<file path="src/rtl/nco_rom_pkg.sv">
// Shared types and helpers for the NCO quarter-wave ROM arbiter.
// Holds the quadrant type, the phase-fold function and the response ID width.
package nco_rom_pkg;

    typedef logic [1:0] quadrant_t;

    // Fold works on a fixed wide index; callers keep only their low ADDR_W bits.
    localparam int FOLD_AW = 16;

    typedef struct packed {
        logic [FOLD_AW-1:0] addr;
        logic               neg;
    } fold_t;

    function automatic int id_width(input int n_req);
        return (n_req > 1) ? $clog2(n_req) : 1;
    endfunction

    localparam int N_REQ_DEF = 4;
    localparam int ID_W      = id_width(N_REQ_DEF);

    // Cosine is sine advanced by one quadrant; odd quadrants read the table mirrored.
    function automatic fold_t fold(input quadrant_t q, input logic cos_sel,
                                   input logic [FOLD_AW-1:0] idx);
        quadrant_t qq;
        fold_t     f;
        qq     = q + quadrant_t'(cos_sel);
        f.addr = qq[0] ? ~idx : idx;
        f.neg  = qq[1];
        return f;
    endfunction

endpackage

</file>
<file path="src/rtl/nco_rsp_fifo.sv">
// First-word-fall-through response FIFO; the head is visible while valid_o is high.
// Overflow protection is the writer's job (credit counter in the arbiter).
module nco_rsp_fifo #(
    parameter int WIDTH = 18,
    parameter int DEPTH = 4
) (
    input  logic             clk_i,
    input  logic             rst_ni,
    input  logic             wr_en_i,
    input  logic [WIDTH-1:0] wr_data_i,
    input  logic             rd_en_i,
    output logic             valid_o,
    output logic [WIDTH-1:0] rd_data_o
);

    localparam int PW = $clog2(DEPTH);

    logic [WIDTH-1:0] mem [DEPTH];
    logic [PW:0]      wr_ptr;
    logic [PW:0]      rd_ptr;

    assign valid_o   = (wr_ptr != rd_ptr);
    assign rd_data_o = valid_o ? mem[rd_ptr[PW-1:0]] : '0;

    // NOTE: storage has no reset; the pointers alone define what is valid.
    always_ff @(posedge clk_i) begin
        if (wr_en_i) begin
            mem[wr_ptr[PW-1:0]] <= wr_data_i;
        end
    end

    always_ff @(posedge clk_i or negedge rst_ni) begin
        if (!rst_ni) begin
            wr_ptr <= '0;
            rd_ptr <= '0;
        end else begin
            if (wr_en_i) begin
                wr_ptr <= wr_ptr + 1'b1;
            end
            if (rd_en_i && valid_o) begin
                rd_ptr <= rd_ptr + 1'b1;
            end
        end
    end

endmodule

</file>
<file path="src/rtl/nco_rom_arbiter.sv">
// Round-robin sharing of one quarter-wave sin/cos ROM among N_REQ NCO channels.
// Define NCO_ROM_ARB_PRIO0_EN to give channel 0 absolute priority over the others.
module nco_rom_arbiter
    import nco_rom_pkg::*;
#(
    parameter int N_REQ   = 4,
    parameter int PHASE_W = 32,
    parameter int ADDR_W  = 10,
    parameter int DATA_W  = 16,
    parameter int FIFO_D  = 4
) (
    input  logic                       clk_i,
    input  logic                       rst_ni,
    input  logic [N_REQ-1:0]           req_valid_i,
    input  logic [N_REQ*PHASE_W-1:0]   req_phase_i,
    input  logic [N_REQ-1:0]           req_cos_i,
    output logic [N_REQ-1:0]           req_ready_o,
    output logic [ADDR_W-1:0]          rom_addr_o,
    output logic                       rom_en_o,
    input  logic [DATA_W-1:0]          rom_data_i,
    output logic                       rsp_valid_o,
    input  logic                       rsp_ready_i,
    output logic [DATA_W-1:0]          rsp_data_o,
    output logic [$clog2(N_REQ)-1:0]   rsp_id_o
);

    localparam int IW = id_width(N_REQ);
    localparam int CW = $clog2(FIFO_D + 1);

    logic [PHASE_W-1:0] phase_arr [N_REQ];
    logic [IW-1:0]      rr_q;
    logic [CW-1:0]      cred_q;
    logic               pop;
    logic               slot_free;
    logic               grant;
    logic [IW-1:0]      grant_id;
    logic               rr_upd;
    int                 ch;
    logic [IW-1:0]      ch_idx;

    for (genvar k = 0; k < N_REQ; k++) begin : g_unpack
        assign phase_arr[k] = req_phase_i[k*PHASE_W +: PHASE_W];
    end

    assign pop       = rsp_valid_o & rsp_ready_i;
    // A pop frees a FIFO slot now, so it may fund a grant in the same cycle.
    assign slot_free = (cred_q != '0) | pop;

    // NOTE: every variable gets a default first so no latch is inferred.
    always_comb begin
        grant    = 1'b0;
        grant_id = '0;
        rr_upd   = 1'b0;
        ch       = 0;
        ch_idx   = '0;
        if (slot_free) begin
`ifdef NCO_ROM_ARB_PRIO0_EN
            if (req_valid_i[0]) begin
                grant = 1'b1;
            end
`endif
            for (int k = 0; k < N_REQ; k++) begin
                ch     = (int'(rr_q) + k) % N_REQ;
                ch_idx = IW'(ch);
                if (!grant && req_valid_i[ch_idx]) begin
                    grant    = 1'b1;
                    grant_id = ch_idx;
                    rr_upd   = 1'b1;
                end
            end
        end
    end

    always_comb begin
        req_ready_o           = '0;
        req_ready_o[grant_id] = grant;
    end

    logic [PHASE_W-1:0] sel_phase;
    fold_t              fold_res;
    logic               unused_bits;

    assign sel_phase   = phase_arr[grant_id];
    assign fold_res    = fold(sel_phase[PHASE_W-1 -: 2], req_cos_i[grant_id],
                              FOLD_AW'(sel_phase[PHASE_W-3 -: ADDR_W]));
    assign unused_bits = ^{sel_phase[PHASE_W-ADDR_W-3:0], fold_res.addr[FOLD_AW-1:ADDR_W]};

    // NOTE: sequential state uses non-blocking assignments only.
    always_ff @(posedge clk_i or negedge rst_ni) begin
        if (!rst_ni) begin
            rr_q   <= '0;
            cred_q <= CW'(FIFO_D);
        end else begin
            if (rr_upd) begin
                rr_q <= (grant_id == IW'(N_REQ - 1)) ? '0 : grant_id + 1'b1;
            end
            case ({grant, pop})
                2'b10:   cred_q <= cred_q - 1'b1;
                2'b01:   cred_q <= cred_q + 1'b1;
                default: cred_q <= cred_q;
            endcase
        end
    end

    logic          s1_neg;
    logic [IW-1:0] s1_id;
    logic          s2_valid;
    logic          s2_neg;
    logic [IW-1:0] s2_id;

    always_ff @(posedge clk_i or negedge rst_ni) begin
        if (!rst_ni) begin
            rom_en_o   <= 1'b0;
            rom_addr_o <= '0;
            s1_neg     <= 1'b0;
            s1_id      <= '0;
            s2_valid   <= 1'b0;
            s2_neg     <= 1'b0;
            s2_id      <= '0;
        end else begin
            rom_en_o <= grant;
            if (grant) begin
                rom_addr_o <= fold_res.addr[ADDR_W-1:0];
                s1_neg     <= fold_res.neg;
                s1_id      <= grant_id;
            end
            s2_valid <= rom_en_o;
            s2_neg   <= s1_neg;
            s2_id    <= s1_id;
        end
    end

    logic [DATA_W-1:0]    s2_data;
    logic [IW+DATA_W-1:0] fifo_head;

    assign s2_data = s2_neg ? -rom_data_i : rom_data_i;

    nco_rsp_fifo #(
        .WIDTH (IW + DATA_W),
        .DEPTH (FIFO_D)
    ) u_rsp_fifo (
        .clk_i     (clk_i),
        .rst_ni    (rst_ni),
        .wr_en_i   (s2_valid),
        .wr_data_i ({s2_id, s2_data}),
        .rd_en_i   (rsp_ready_i),
        .valid_o   (rsp_valid_o),
        .rd_data_o (fifo_head)
    );

    assign rsp_data_o = fifo_head[DATA_W-1:0];
    assign rsp_id_o   = fifo_head[IW+DATA_W-1:DATA_W];

endmodule

</file>
<file path="config.mk">
export PLATFORM = asap7
export DESIGN_NAME = nco_rom_arbiter
export DESIGN_NICKNAME = d
export VERILOG_FILES = /design/src/rtl/nco_rom_pkg.sv /design/src/rtl/nco_rsp_fifo.sv /design/src/rtl/nco_rom_arbiter.sv
export SDC_FILE = /design/constraint.sdc
export NUM_CORES = 1
export LEC_CHECK = 0
export BUFFER_PORTS_ARGS = -buffer_cell BUFx2_ASAP7_75t_R
export CORE_ASPECT_RATIO = 1.5
export CORE_MARGIN = 2.5
export CORE_UTILIZATION = 48
export CORNER = BC
export CTS_BUF_LIST = BUFx4_ASAP7_75t_R BUFx8_ASAP7_75t_R BUFx16f_ASAP7_75t_R
export DETAILED_ROUTE_END_ITERATION = 6
export PLACE_DENSITY = 0.79
export SLEW_MARGIN = 30
export SYNTH_ARGS = -nofsm -noshare
export SYNTH_HDL_FRONTEND = slang
export SYNTH_SLANG_ARGS = --single-unit
export TNS_END_PERCENT = 5
</file>
<file path="constraint.sdc">
# times in ps, capacitances in fF
create_clock -name clk_i -period 300 [get_ports clk_i]
set_clock_uncertainty 10 [all_clocks]
set_input_delay 30 -clock clk_i [delete_from_list [all_inputs] [get_ports clk_i]]
set_output_delay 30 -clock clk_i [all_outputs]
set_load 3 [all_outputs]
</file>
; ---- Yosys cells after proc, flatten, opt, wreduce, memory -nomap -nowiden
; Memory sizes are Yosys's and may differ from the RTL's.
; Index checks and enable logic that the tools add are counted.
[word_totals]
reg_bits = 29
mem_bits_rw = 72
in_bits = 155
output_inout_bits = 34
memories = 1
[mem_list]
columns = name, words, width, rd, rd_ports_with_merged_regs, write_ports, line_no
row1 = u_rsp_fifo.mem, 4, 18, 1, 0, 1, nco_rsp_fifo.sv:18  ; logic [WIDTH-1:0] mem [DEPTH];
[op_classes]
add_sub_neg = 10
n_lt_le_gt_ge = 7
n_eq_ne = 4
muxes = 39
n_bitwise = 5
reduce_logical = 10
[ops]
columns = op, n
row1 = $bmux 32 s2, 1
row2 = $mux 32, 2
row3 = $mux 1, 20
row4 = $mux 18, 1
row5 = $mux 16, 1
row6 = $neg 16->16, 1
row7 = $lt 2x3->1 const B, 5
row8 = $mux 2, 6
row9 = $bmux 1 s2, 5
row10 = $mux 10, 1
row11 = $not 10->10, 1
row12 = $add 3x1->3 const B, 3
row13 = $pmux 3 s2, 1
row14 = $logic_and 1x1->1, 5
row15 = $add 2x1->2 const B, 2
row16 = $add 2x2->2 const B, 2
row17 = $and 4x4->4, 1
row18 = $eq 2x2->1 const B, 2
row19 = $ge 3x3->1 const B, 1
row20 = $logic_not 1->1, 3
row21 = $ne 3x3->1, 1
row22 = $not 2->3, 1
row23 = $reduce_bool 3->1, 1
row24 = $sub 3x1->3 const B, 1
row25 = other kinds (7), 7

; ---- Longest topological paths before layout
; Gate-level depths: netlist (run 1).
[depth]
ltp_word = 22
mapped_depth = 10
mapped_depth_nobuf = 8

; ---- Hierarchy
; From an unflattened synthesis (run 1), not the netlist that was laid out.
[unflattened]
hier_cells = 637
area_unflattened_um2 = 82.887
[by_module_without_submodules]
columns = module, instances, cells_per_inst, area_per_inst_um2, seq_area_each_um2
row1 = nco_rsp_fifo, 1, 438, 55.681, 23.270
row2 = nco_rom_arbiter, 1, 199, 27.206, 8.719

; ---- Least setup slack after synthesis (run 1)
; Ideal clock, no wire load.
[synth_path]
path_type = register to register
from = register u_rsp_fifo.wr_ptr[0]
to = register rom_addr_o[1]
setup_time_ps = 14.7
arrival_time_ps = 268.6
slack_ps = 6.8
stages_incl_launch_ff = 10
path_buffers = 1
cell_sequence = DFFASRHQNx1 > XOR2x1 > OR3x1 > AO21x2 > BUFx6f > AO21x1 > AO32x1 > XOR2x2 > XNOR2x2 > OA21x2
[synth_via]
elab_chain_len = 10
word_cells_on_any_way = 14
classes_between = 1 x add/sub / 1 x eq/ne / 8 x mux / 4 x bitwise
[synth_rtl]
columns = element, line_no
row1 = start: declaration, nco_rsp_fifo.sv:19  ; logic [PW:0] wr_ptr;
row2 = start signal: assignment, nco_rsp_fifo.sv:38  ; wr_ptr <= wr_ptr + 1'b1;
row3 = $ne 3x3->1 *, nco_rsp_fifo.sv:22  ; assign valid_o = (wr_ptr != rd_ptr);
row4 = $and 1x1->1 *, nco_rom_arbiter.sv:45  ; assign pop = rsp_valid_o & rsp_ready_i;
row5 = $or 1x1->1 *, nco_rom_arbiter.sv:47  ; assign slot_free = (cred_q != '0) | pop;
row6 = $mux 2, nco_rom_arbiter.sv:56  ; if (slot_free) begin
row7 = $not 2->3 (not written as such), nco_rom_arbiter.sv:83  ; assign sel_phase = phase_arr[grant_id];
row8 = $bmux 32 s2, nco_rom_arbiter.sv:83
row9 = $mux 32 (not written as such) (2 in series), nco_rom_arbiter.sv:83
row10 = $add 2x1->2 or $not 10->10 (tied branches), "nco_rom_pkg.sv:27, nco_rom_pkg.sv:28"
row11 = $mux 10, nco_rom_pkg.sv:28  ; f.addr = qq[0] ? ~idx : idx;
row12 = end signal: assignment, nco_rom_arbiter.sv:123  ; rom_addr_o <= fold_res.addr[ADDR_W-1:0];
row13 = end: declaration, nco_rom_arbiter.sv:18  ; output logic [ADDR_W-1:0] rom_addr_o,
; Every way passes the cells marked *; elsewhere a longest branch is shown, timed or not. The select of a mux whose other input is x is not followed.
; A chain may end at the register's enable or synchronous reset.

; ---- Final worst setup path (run 1)
[layout_path]
from = register u_rsp_fifo.rd_ptr[0]
to = register rom_addr_o[3]
[layout_via]
elab_chain_len = 10
word_cells_on_any_way = 14
classes_between = 1 x add/sub / 1 x eq/ne / 8 x mux / 4 x bitwise
[layout_rtl]
columns = element, line_no
row1 = start: declaration, nco_rsp_fifo.sv:20  ; logic [PW:0] rd_ptr;
row2 = start signal: assignment, nco_rsp_fifo.sv:41  ; rd_ptr <= rd_ptr + 1'b1;
row3 = $ne 3x3->1 *, nco_rsp_fifo.sv:22
row4 = $and 1x1->1 *, nco_rom_arbiter.sv:45
row5 = $or 1x1->1 *, nco_rom_arbiter.sv:47
row6 = $mux 2, nco_rom_arbiter.sv:56
row7 = $not 2->3 (not written as such), nco_rom_arbiter.sv:83
row8 = $bmux 32 s2, nco_rom_arbiter.sv:83
row9 = $mux 32 (not written as such) (2 in series), nco_rom_arbiter.sv:83
row10 = $add 2x1->2 or $not 10->10 (tied branches), "nco_rom_pkg.sv:27, nco_rom_pkg.sv:28"
row11 = $mux 10, nco_rom_pkg.sv:28
; Marks and branches as above.

==> impl_summary.txt, run 1 <==
----------------------------------------------------
[Floorplanning]
  Overall die area ... 324 um2
  Number of placement rows ... 57
  Placeable core region ... 161 um2
  Height of the die ... 20.8 um
  Boundary pin count ... 189
  Die X ... 15.6 um
  Effective utilization at floorplan ... 0.498

[Yosys]
  Fraction of the mapped netlist area in compound gates ... 0.273
  Avg Inst Size Synth ... 0.130 um2
  Seq/Total Area, Yosys ... 0.399
  Synth Cell Area ... 80.2 um2
  Synthesis warning total ... 1
  Gate count after technology mapping ... 619
  Number of unique standard cell types used by synthesis ... 27
  Main combinational cell family by area after synthesis ... compound AO/OA/AOI/OAI gates
  Total of flip-flops plus latches after synthesis ... 101
  Fraction of synthesized cell area in xor and xnor cells ... 0.0743
  Share of synthesized cell area in full adder, half adder and majority cells ... 0
  Simple-gate share of the synthesized area ... 0.177

[Run]
  Number of max-capacitance violations reported ... 0

[STA]
  Final hold violations ... 0
  Slew HR ... 0.564
  Final worst path period need ... 302 ps
  TNS Setup ... -2.87 ps
  Post-Route Hold Slack ... 4.49 ps
  Final setup violation count ... 6
  Max frequency ... 3.32 GHz
  Actual transition at the worst max-transition pin ... 139 ps
  Post-layout worst setup margin ... -1.52 ps
  Final Slew Violations ... 0
  Post-route fraction of the period consumed by the critical path ... 1.01
  RSZ-0062 raised after global routing ... yes

[GRT]
  Sum of overflow across all layers after global routing ... 0
  All-layer global routing usage ... 0.0617
  Number of global-route vias before repair ... 5484
  Largest net degree at the start of global routing ... 75
  Global-route wire length before repair ... 2640 um

[Detailed routing]
  DR DRC count ... 0
  Vias ... 5550
  Count of nets left with antenna violations after detail routing ... 0
  Routed via count divided by cell count ... 6.39
  Overall routed net length ... 1660 um
  DRC marker count from the first detailed-route iteration ... 86
  Wire per inst ... 1.91 um
  First-pass iteration count of the detailed router ... 3

[Finish]
  Antenna cells ... 0
  Most common library cell in the layout ignoring fill and taps ... BUFx2
  Util after Layout ... 0.583
  Net count of the finished layout ... 904
  Area delta synth->final ... 17.2%
  Layout cell share with drive strength beyond 1 ... 0.420
  Finished Layout Cells ... 868
  Layout Cell Area excl Fill ... 94.0 um2
  Leading cell types in the layout, fill and taps excluded ... 114 x BUFx2, 84 x NAND2x1, 79 x OA21x2
  Fillers ... 841

[Place]
  IO Port Bufs ... 108
  Placed cell area ... 91.0 um2
  Post-placement cell count ... 844
  GPL Wtd Cong ... 0.530
  Post-DP HPWL ... 1290 um

[Clock network]
  TritonCTS clock tree ... built
  Number of buffers added by the clock tree synthesis step ... 9
  Clock latency on the worst-skew pair ... 49 ps
  Clock transition at path regs ... 22 ps
  Number of clock sinks ... 101
  H-tree levels ... 3
  Clk root buf ... BUFx4
  Max Root-Sink Buffers ... 2

[Power and ir drop]
  Standby leakage power ... 0.0539 uW
  Worst supply voltage drop on vdd ... 0.0155 V
  Cell area power density ... 42700 nW/um2

[Setup path]
  Data arrival time of the critical path ... 328 ps
  Capturing element type of the critical path ... flip-flop
  Startpoint types ... flip-flop
  Largest fanout on the critical path ... 10
  Critical setup path kind ... reg2reg
  Crit path required time ... 327 ps

[Run status]
  Failing checks ... setup timing
  Result of the run ... finished with violations

[Worst hold path]
  Tightest Hold Check Type ... in2async

----------------------------------------------------
==> path summary, 6_finish.rpt <==
check / startpoint / end / slack [ps] / cells past startpoint
max: u_rsp_fifo.rd_ptr[0]$_DFFE_PN0P_ / rom_addr_o[3]$_DFFE_PN0P_ / -2 / 9
min: rst_ni / cred_q[2]$_DFFE_PN1P_ / 4 / 5
max reg2reg: u_rsp_fifo.rd_ptr[0]$_DFFE_PN0P_ / rom_addr_o[3]$_DFFE_PN0P_ / -2 / 9
min reg2reg: rom_en_o$_DFF_PN0_ / s2_valid$_DFF_PN0_ / 23 / 1
max in group asynchronous: rst_ni / rom_addr_o[0]$_DFFE_PN0P_ / 230 / 5
min in group clk_i: rom_data_i[8] / u_rsp_fifo.mem[2][8]$_DFFE_PP_ / 5 / 3
==> where the power goes <==
part / switching [uW] / internal [uW] / total (uW)
combinational: 1120 / 1350 / 2470
clock: 175 / 182 / 356
sequential: 186 / 1000 / 1190
==> sequential cells by signal (all words and copies together) (netlist names) <==
| register | cells |
|---|---|
| cred_q | 3 |
| rom_addr_o | 10 |
| rom_en_o | 1 |
| rr_q | 2 |
| s1_id | 2 |
| s1_neg | 1 |
| s2_id | 2 |
| s2_neg | 1 |
| s2_valid | 1 |
| u_rsp_fifo.mem | 72 |
| u_rsp_fifo.rd_ptr | 3 |
| u_rsp_fifo.wr_ptr | 3 |
==> layer usage <==
metal	GRT usage	routed length, um
M2	0.107	526
M3	0.127	807
M4	0.0480	257
M5	0.0204	69
M6	0	0
M7	0	0
==> critical path, stage by stage (launching register included) <==
cell,delay (ps)
DFFASRHQNx1,50
XOR2x1,22
OR3x1,25
AO21x2,22
BUFx4f,18
OA211x2,28
AO32x1,27
XOR2x2,42
XNOR2x2,27
OA21x2,15
==> logic make-up (layout without fill, tap and decap cells) <==
group	count (synthesis)	count (layout)
buffers and inverters	113	220
XOR/XNOR	37	37
AND/OR/NAND/NOR	159	159
flip-flops	101	101
other	1	29
AO/OA/AOI/OAI	208	208
==> layout make-up <==
cell class | instances | area [um2] | area share
tap | 114 | 3.32 | 0.0353
clock inverter | 3 | 0.219 | 0.00233
inverter | 74 | 3.27 | 0.0347
tie | 29 | 1.27 | 0.0135
multi-input combinational | 404 | 42.1 | 0.448
timing repair buffer | 130 | 9.83 | 0.104
clock buffer | 13 | 2.06 | 0.0219
sequential | 101 | 32.0 | 0.340
==> synthesized netlist by cell type <==
| master | n | share of area |
|---|---|---|
| NAND2x1 | 85 | 0.093 |
| OA21x2 | 79 | 0.10 |
| INVx1 | 74 | 0.040 |
| DFFHQNx1 | 72 | 0.26 |
| AO21x1 | 55 | 0.060 |
| OA211x2 | 39 | 0.057 |
| BUFx2 | 38 | 0.035 |
| NOR2x1 | 35 | 0.038 |
| DFFASRHQNx1 | 29 | 0.14 |
| AO22x1 | 23 | 0.038 |
| XNOR2x2 | 22 | 0.044 |
| AND2x2 | 13 | 0.014 |
| XOR2x2 | 13 | 0.026 |
| AND3x1 | 9 | 0.0098 |
| OR3x1 | 9 | 0.0098 |
| OAI21x1 | 4 | 0.0058 |
| OR4x1 | 4 | 0.0051 |
| AOI21x1 | 3 | 0.0044 |
| NAND3x1 | 3 | 0.0060 |
| AO221x1 | 2 | 0.0036 |
| AO32x1 | 2 | 0.0029 |
| AO21x2 | 1 | 0.0013 |
| BUFx6f | 1 | 0.0018 |
| OR2x2 | 1 | 0.0011 |
| TIEHIx1 | 1 | 0.00055 |
| XNOR2x1 | 1 | 0.0022 |
| XOR2x1 | 1 | 0.0022 |
==> stage by stage <==
step	total power, uW	worst slack (ps)
floorplan	3320	6.75
global placement	3650	11.3
detailed placement	3690	8.48
CTS	4040	-0.893
global route	4170	-4.96
finish	4020	-1.52
==> timing repair <==
action / 4_1_cts / 5_1_grt
endpoints found under the hold margin: 32 / 0
setup endpoints to repair: 19 / 26
pin swaps: 2 / 4
hold buffers: 6 / 0
setup buffers: 2 / 0
gates resized for setup: 3 / 5
gates cloned: 0 / 0
No activity file was read; power rests on OpenSTA's default activity.
==> run 2, diff against run 1 <==
--- a/config.mk
+++ b/config.mk
@@ -8,11 +8,11 @@
 export BUFFER_PORTS_ARGS = -buffer_cell BUFx2_ASAP7_75t_R
 export CORE_ASPECT_RATIO = 1.5
 export CORE_MARGIN = 2.5
-export CORE_UTILIZATION = 48
+export CORE_UTILIZATION = 40
 export CORNER = BC
 export CTS_BUF_LIST = BUFx4_ASAP7_75t_R BUFx8_ASAP7_75t_R BUFx16f_ASAP7_75t_R
 export DETAILED_ROUTE_END_ITERATION = 6
-export PLACE_DENSITY = 0.79
+export PLACE_DENSITY = 0.68
 export SLEW_MARGIN = 30
 export SYNTH_ARGS = -nofsm -noshare
 export SYNTH_HDL_FRONTEND = slang
==> run 2 against run 1 <==
Effect of this change: flip-flop and latch count unchanged; sequential share of layout area is 0.068 points lower; non-clock buffer count rose by 2; the flow now finishes without violations; core utilization fell by 10 points; clock power is 26% lower; sequential power hardly changed; worst setup slack improved by 6.5 ps; highest routed layer unchanged; global-route usage is 0.37 points lower; critical endpoint is now rom_addr_o[1]$_DFFE_PN0P_.
==> impl_summary.txt, run 2 (synthesis results as in run 1) <==
----------------------------------------------------
[Power and ir drop]
  Switching fraction of total power ... 0.378 (+0.00893)
  Cell area power density ... 42100 nW/um2 (-1.4%)
  Part of the power in the clock network ... 0.066 (-0.023)
  Worst supply voltage drop on vdd ... 0.00847 V (-45%)
  Comb power frac ... 0.634 (+0.019)
  Design Power ... 3970 uW (-1.2%)
  Total internal power ... 2470 uW (-2.6%)
  Sequential cell fraction of total power ... 0.300 (+0.004)
  Switching pwr ... 1500 uW (+1.2%)
  Standby leakage power ... 0.0539 uW (about the same)

[STA]
  Post-layout worst setup margin ... 4.96 ps (+6.48 ps)
  Final setup violation count ... 0 (-6)
  Slew HR ... 0.508 (-0.0567)
  Post-Route Hold Slack ... 2.56 ps (-1.93 ps)
  Final worst path period need ... 295 ps (-6.48 ps)
  Post-route fraction of the period consumed by the critical path ... 0.983 (-0.0216)
  Max frequency ... 3.39 GHz (+2.2%)
  Final hold violations ... 0 (unchanged)
  RSZ-0062 raised after global routing ... yes
  Final Slew Violations ... 0 (unchanged)
  Actual transition at the worst max-transition pin ... 158 ps (+18.1 ps)

[Detailed routing]
  Routed via count divided by cell count ... 6.36 (-0.51%)
  Vias ... 5617 (+1.2%)
  DR DRC count ... 0 (unchanged)
  Count of nets left with antenna violations after detail routing ... 0 (unchanged)
  First-pass iteration count of the detailed router ... 4 (+1)
  Wire per inst ... 2.01 um (+5.3%)
  Overall routed net length ... 1780 um (+7.1%)
  DRC marker count from the first detailed-route iteration ... 130 (+51%)

[GRT]
  Sum of overflow across all layers after global routing ... 0 (unchanged)
  Global-route wire length before repair ... 2790 um (+6.0%)
  Number of global-route vias before repair ... 5498 (+0.26%)
  All-layer global routing usage ... 0.0580 (-0.00371)
  Largest net degree at the start of global routing ... 75 (unchanged)

[Clock network]
  Max Root-Sink Buffers ... 2 (unchanged)
  Clk root buf ... BUFx4
  H-tree levels ... 3 (unchanged)
  Number of clock sinks ... 101 (unchanged)
  Number of buffers added by the clock tree synthesis step ... 9 (unchanged)
  TritonCTS clock tree ... built
  Clock latency on the worst-skew pair ... 51 ps (+2 ps)
  Clock transition at path regs ... 24 ps (+2 ps)

[Floorplanning]
  Die X ... 16.6 um (+6.5%)
  Placeable core region ... 196 um2 (+21%)
  Overall die area ... 370 um2 (+14%)
  Number of placement rows ... 63 (+11%)
  Height of the die ... 22.3 um (+7.2%)
  Effective utilization at floorplan ... 0.410 (-0.0875)
  Boundary pin count ... 189 (unchanged)

[Finish]
  Net count of the finished layout ... 907 (+0.33%)
  Layout Cell Area excl Fill ... 94.2 um2 (+0.20%)
  Leading cell types in the layout, fill and taps excluded ... 114 x BUFx2, 84 x NAND2x1, 79 x OA21x2
  Antenna cells ... 0 (unchanged)
  Area delta synth->final ... 17.5%
  Number of flip-flops in the largest register ... 72 (unchanged)
  Fillers ... 1027 (+22%)
  Finished Layout Cells ... 883 (+1.7%)
  Layout cell share with drive strength beyond 1 ... 0.424 (+0.00362)
  Most common library cell in the layout ignoring fill and taps ... BUFx2

[Place]
  Post-DP HPWL ... 1360 um (+5.4%)
  IO Port Bufs ... 108 (unchanged)
  GPL Wtd Cong ... 0.544 (+2.7%)
  Worst slack after detailed placement ... 7.46 ps (-1.01 ps)
  Post-placement cell count ... 857 (+1.5%)
  Placed cell area ... 91.5 um2 (+0.61%)

[Setup path]
  Startpoint of the worst-slack reg-to-reg timing path ... u_rsp_fifo.rd_ptr[2]$_DFFE_PN0P_
  Largest fanout on the critical path ... 8 (-2)
  Crit path required time ... 326 ps (about the same)
  Reg2reg setup slack ... 5 ps (+6 ps)
  Data arrival time of the critical path ... 321 ps (-7 ps)
  Capturing element type of the critical path ... flip-flop
  Critical register-to-register path endpoint ... rom_addr_o[1]$_DFFE_PN0P_
  R2r worst-path depth ... 9 (unchanged)
  Critical setup path kind ... reg2reg
  Startpoint types ... flip-flop

[Run status]
  Result of the run ... completed

[Worst hold path]
  Tightest Hold Check Type ... in2async

[Run]
  Number of max-capacitance violations reported ... 0 (unchanged)

----------------------------------------------------
==> run 2: final cells by class <==
class	instances	area (um2)	share of cell area
inverters	74	3.27	0.0347
multi-input cells	405	42.3	0.449
well taps	126	3.67	0.0390
repair buffers	132	10.3	0.109
clock buffers	10	1.02	0.0108
clock inverters	6	0.452	0.00480
flip-flops and latches	101	32.0	0.339
tie cells	29	1.27	0.0135
==> run 2: metal layers <==
layer	GRT usage	part of all wire	vias to the layer above	wire length (um)
M3	0.122	0.50	244	882
M6	0	0	0	0
M5	0.0193	0.036	0	64
M1	-	-	2287	-
M4	0.0408	0.13	40	239
M2	0.101	0.33	3046	592
M7	0	0	-	0
==> run 2: power groups by stage <==
stage          logic, uW  clock network (uW)  registers [uW]
6_report            2520                 263            1190
5_1_grt             2640                 283            1200
4_1_cts             2510                 271            1190
3_5_place_dp        2500                   0            1210
3_3_place_gp        2470                   0            1210
2_1_floorplan       2120                   0            1200
==> run 2: what timing repair did <==
item,in CTS,in global routing
setup endpoints to repair,19,22
pin swaps,3,4
hold buffers,6,0
hold endpoints to repair,32,0
cloned,0,1
setup buffers,2,1
gates resized for setup,6,6
==> run 2: worst max-delay path by stage <==
stage	startpoint	to	cells past startpoint
after global routing	u_rsp_fifo.wr_ptr[0]$_DFFE_PN0P_	req_ready_o[0]	9
after detailed placement	u_rsp_fifo.wr_ptr[0]$_DFFE_PN0P_	rom_addr_o[1]$_DFFE_PN0P_	8
after floorplan	u_rsp_fifo.wr_ptr[0]$_DFFE_PN0P_	rom_addr_o[1]$_DFFE_PN0P_	9
final	u_rsp_fifo.rd_ptr[2]$_DFFE_PN0P_	rom_addr_o[1]$_DFFE_PN0P_	9
after global placement	u_rsp_fifo.wr_ptr[0]$_DFFE_PN0P_	rom_addr_o[7]$_DFFE_PN0P_	8
after CTS	u_rsp_fifo.wr_ptr[0]$_DFFE_PN0P_	rom_addr_o[1]$_DFFE_PN0P_	9
==> run 2: critical path: stages, from the launching register on <==
cell and delay (ps):
DFFASRHQNx1 49, XOR2x2 24, OR3x1 24, AO21x2 22, BUFx6f 16, OA211x2 27
AO32x2 31, XOR2x2 36, XNOR2x2 24, OA21x2 15
==> run 2: stage by stage <==
stage	setup TNS, ps	util
after floorplan	0	-
after global placement	0	0.468
after detailed placement	0	0.468
after CTS	-12.2	0.479
after global routing	-0.695	0.482
final	0	0.482
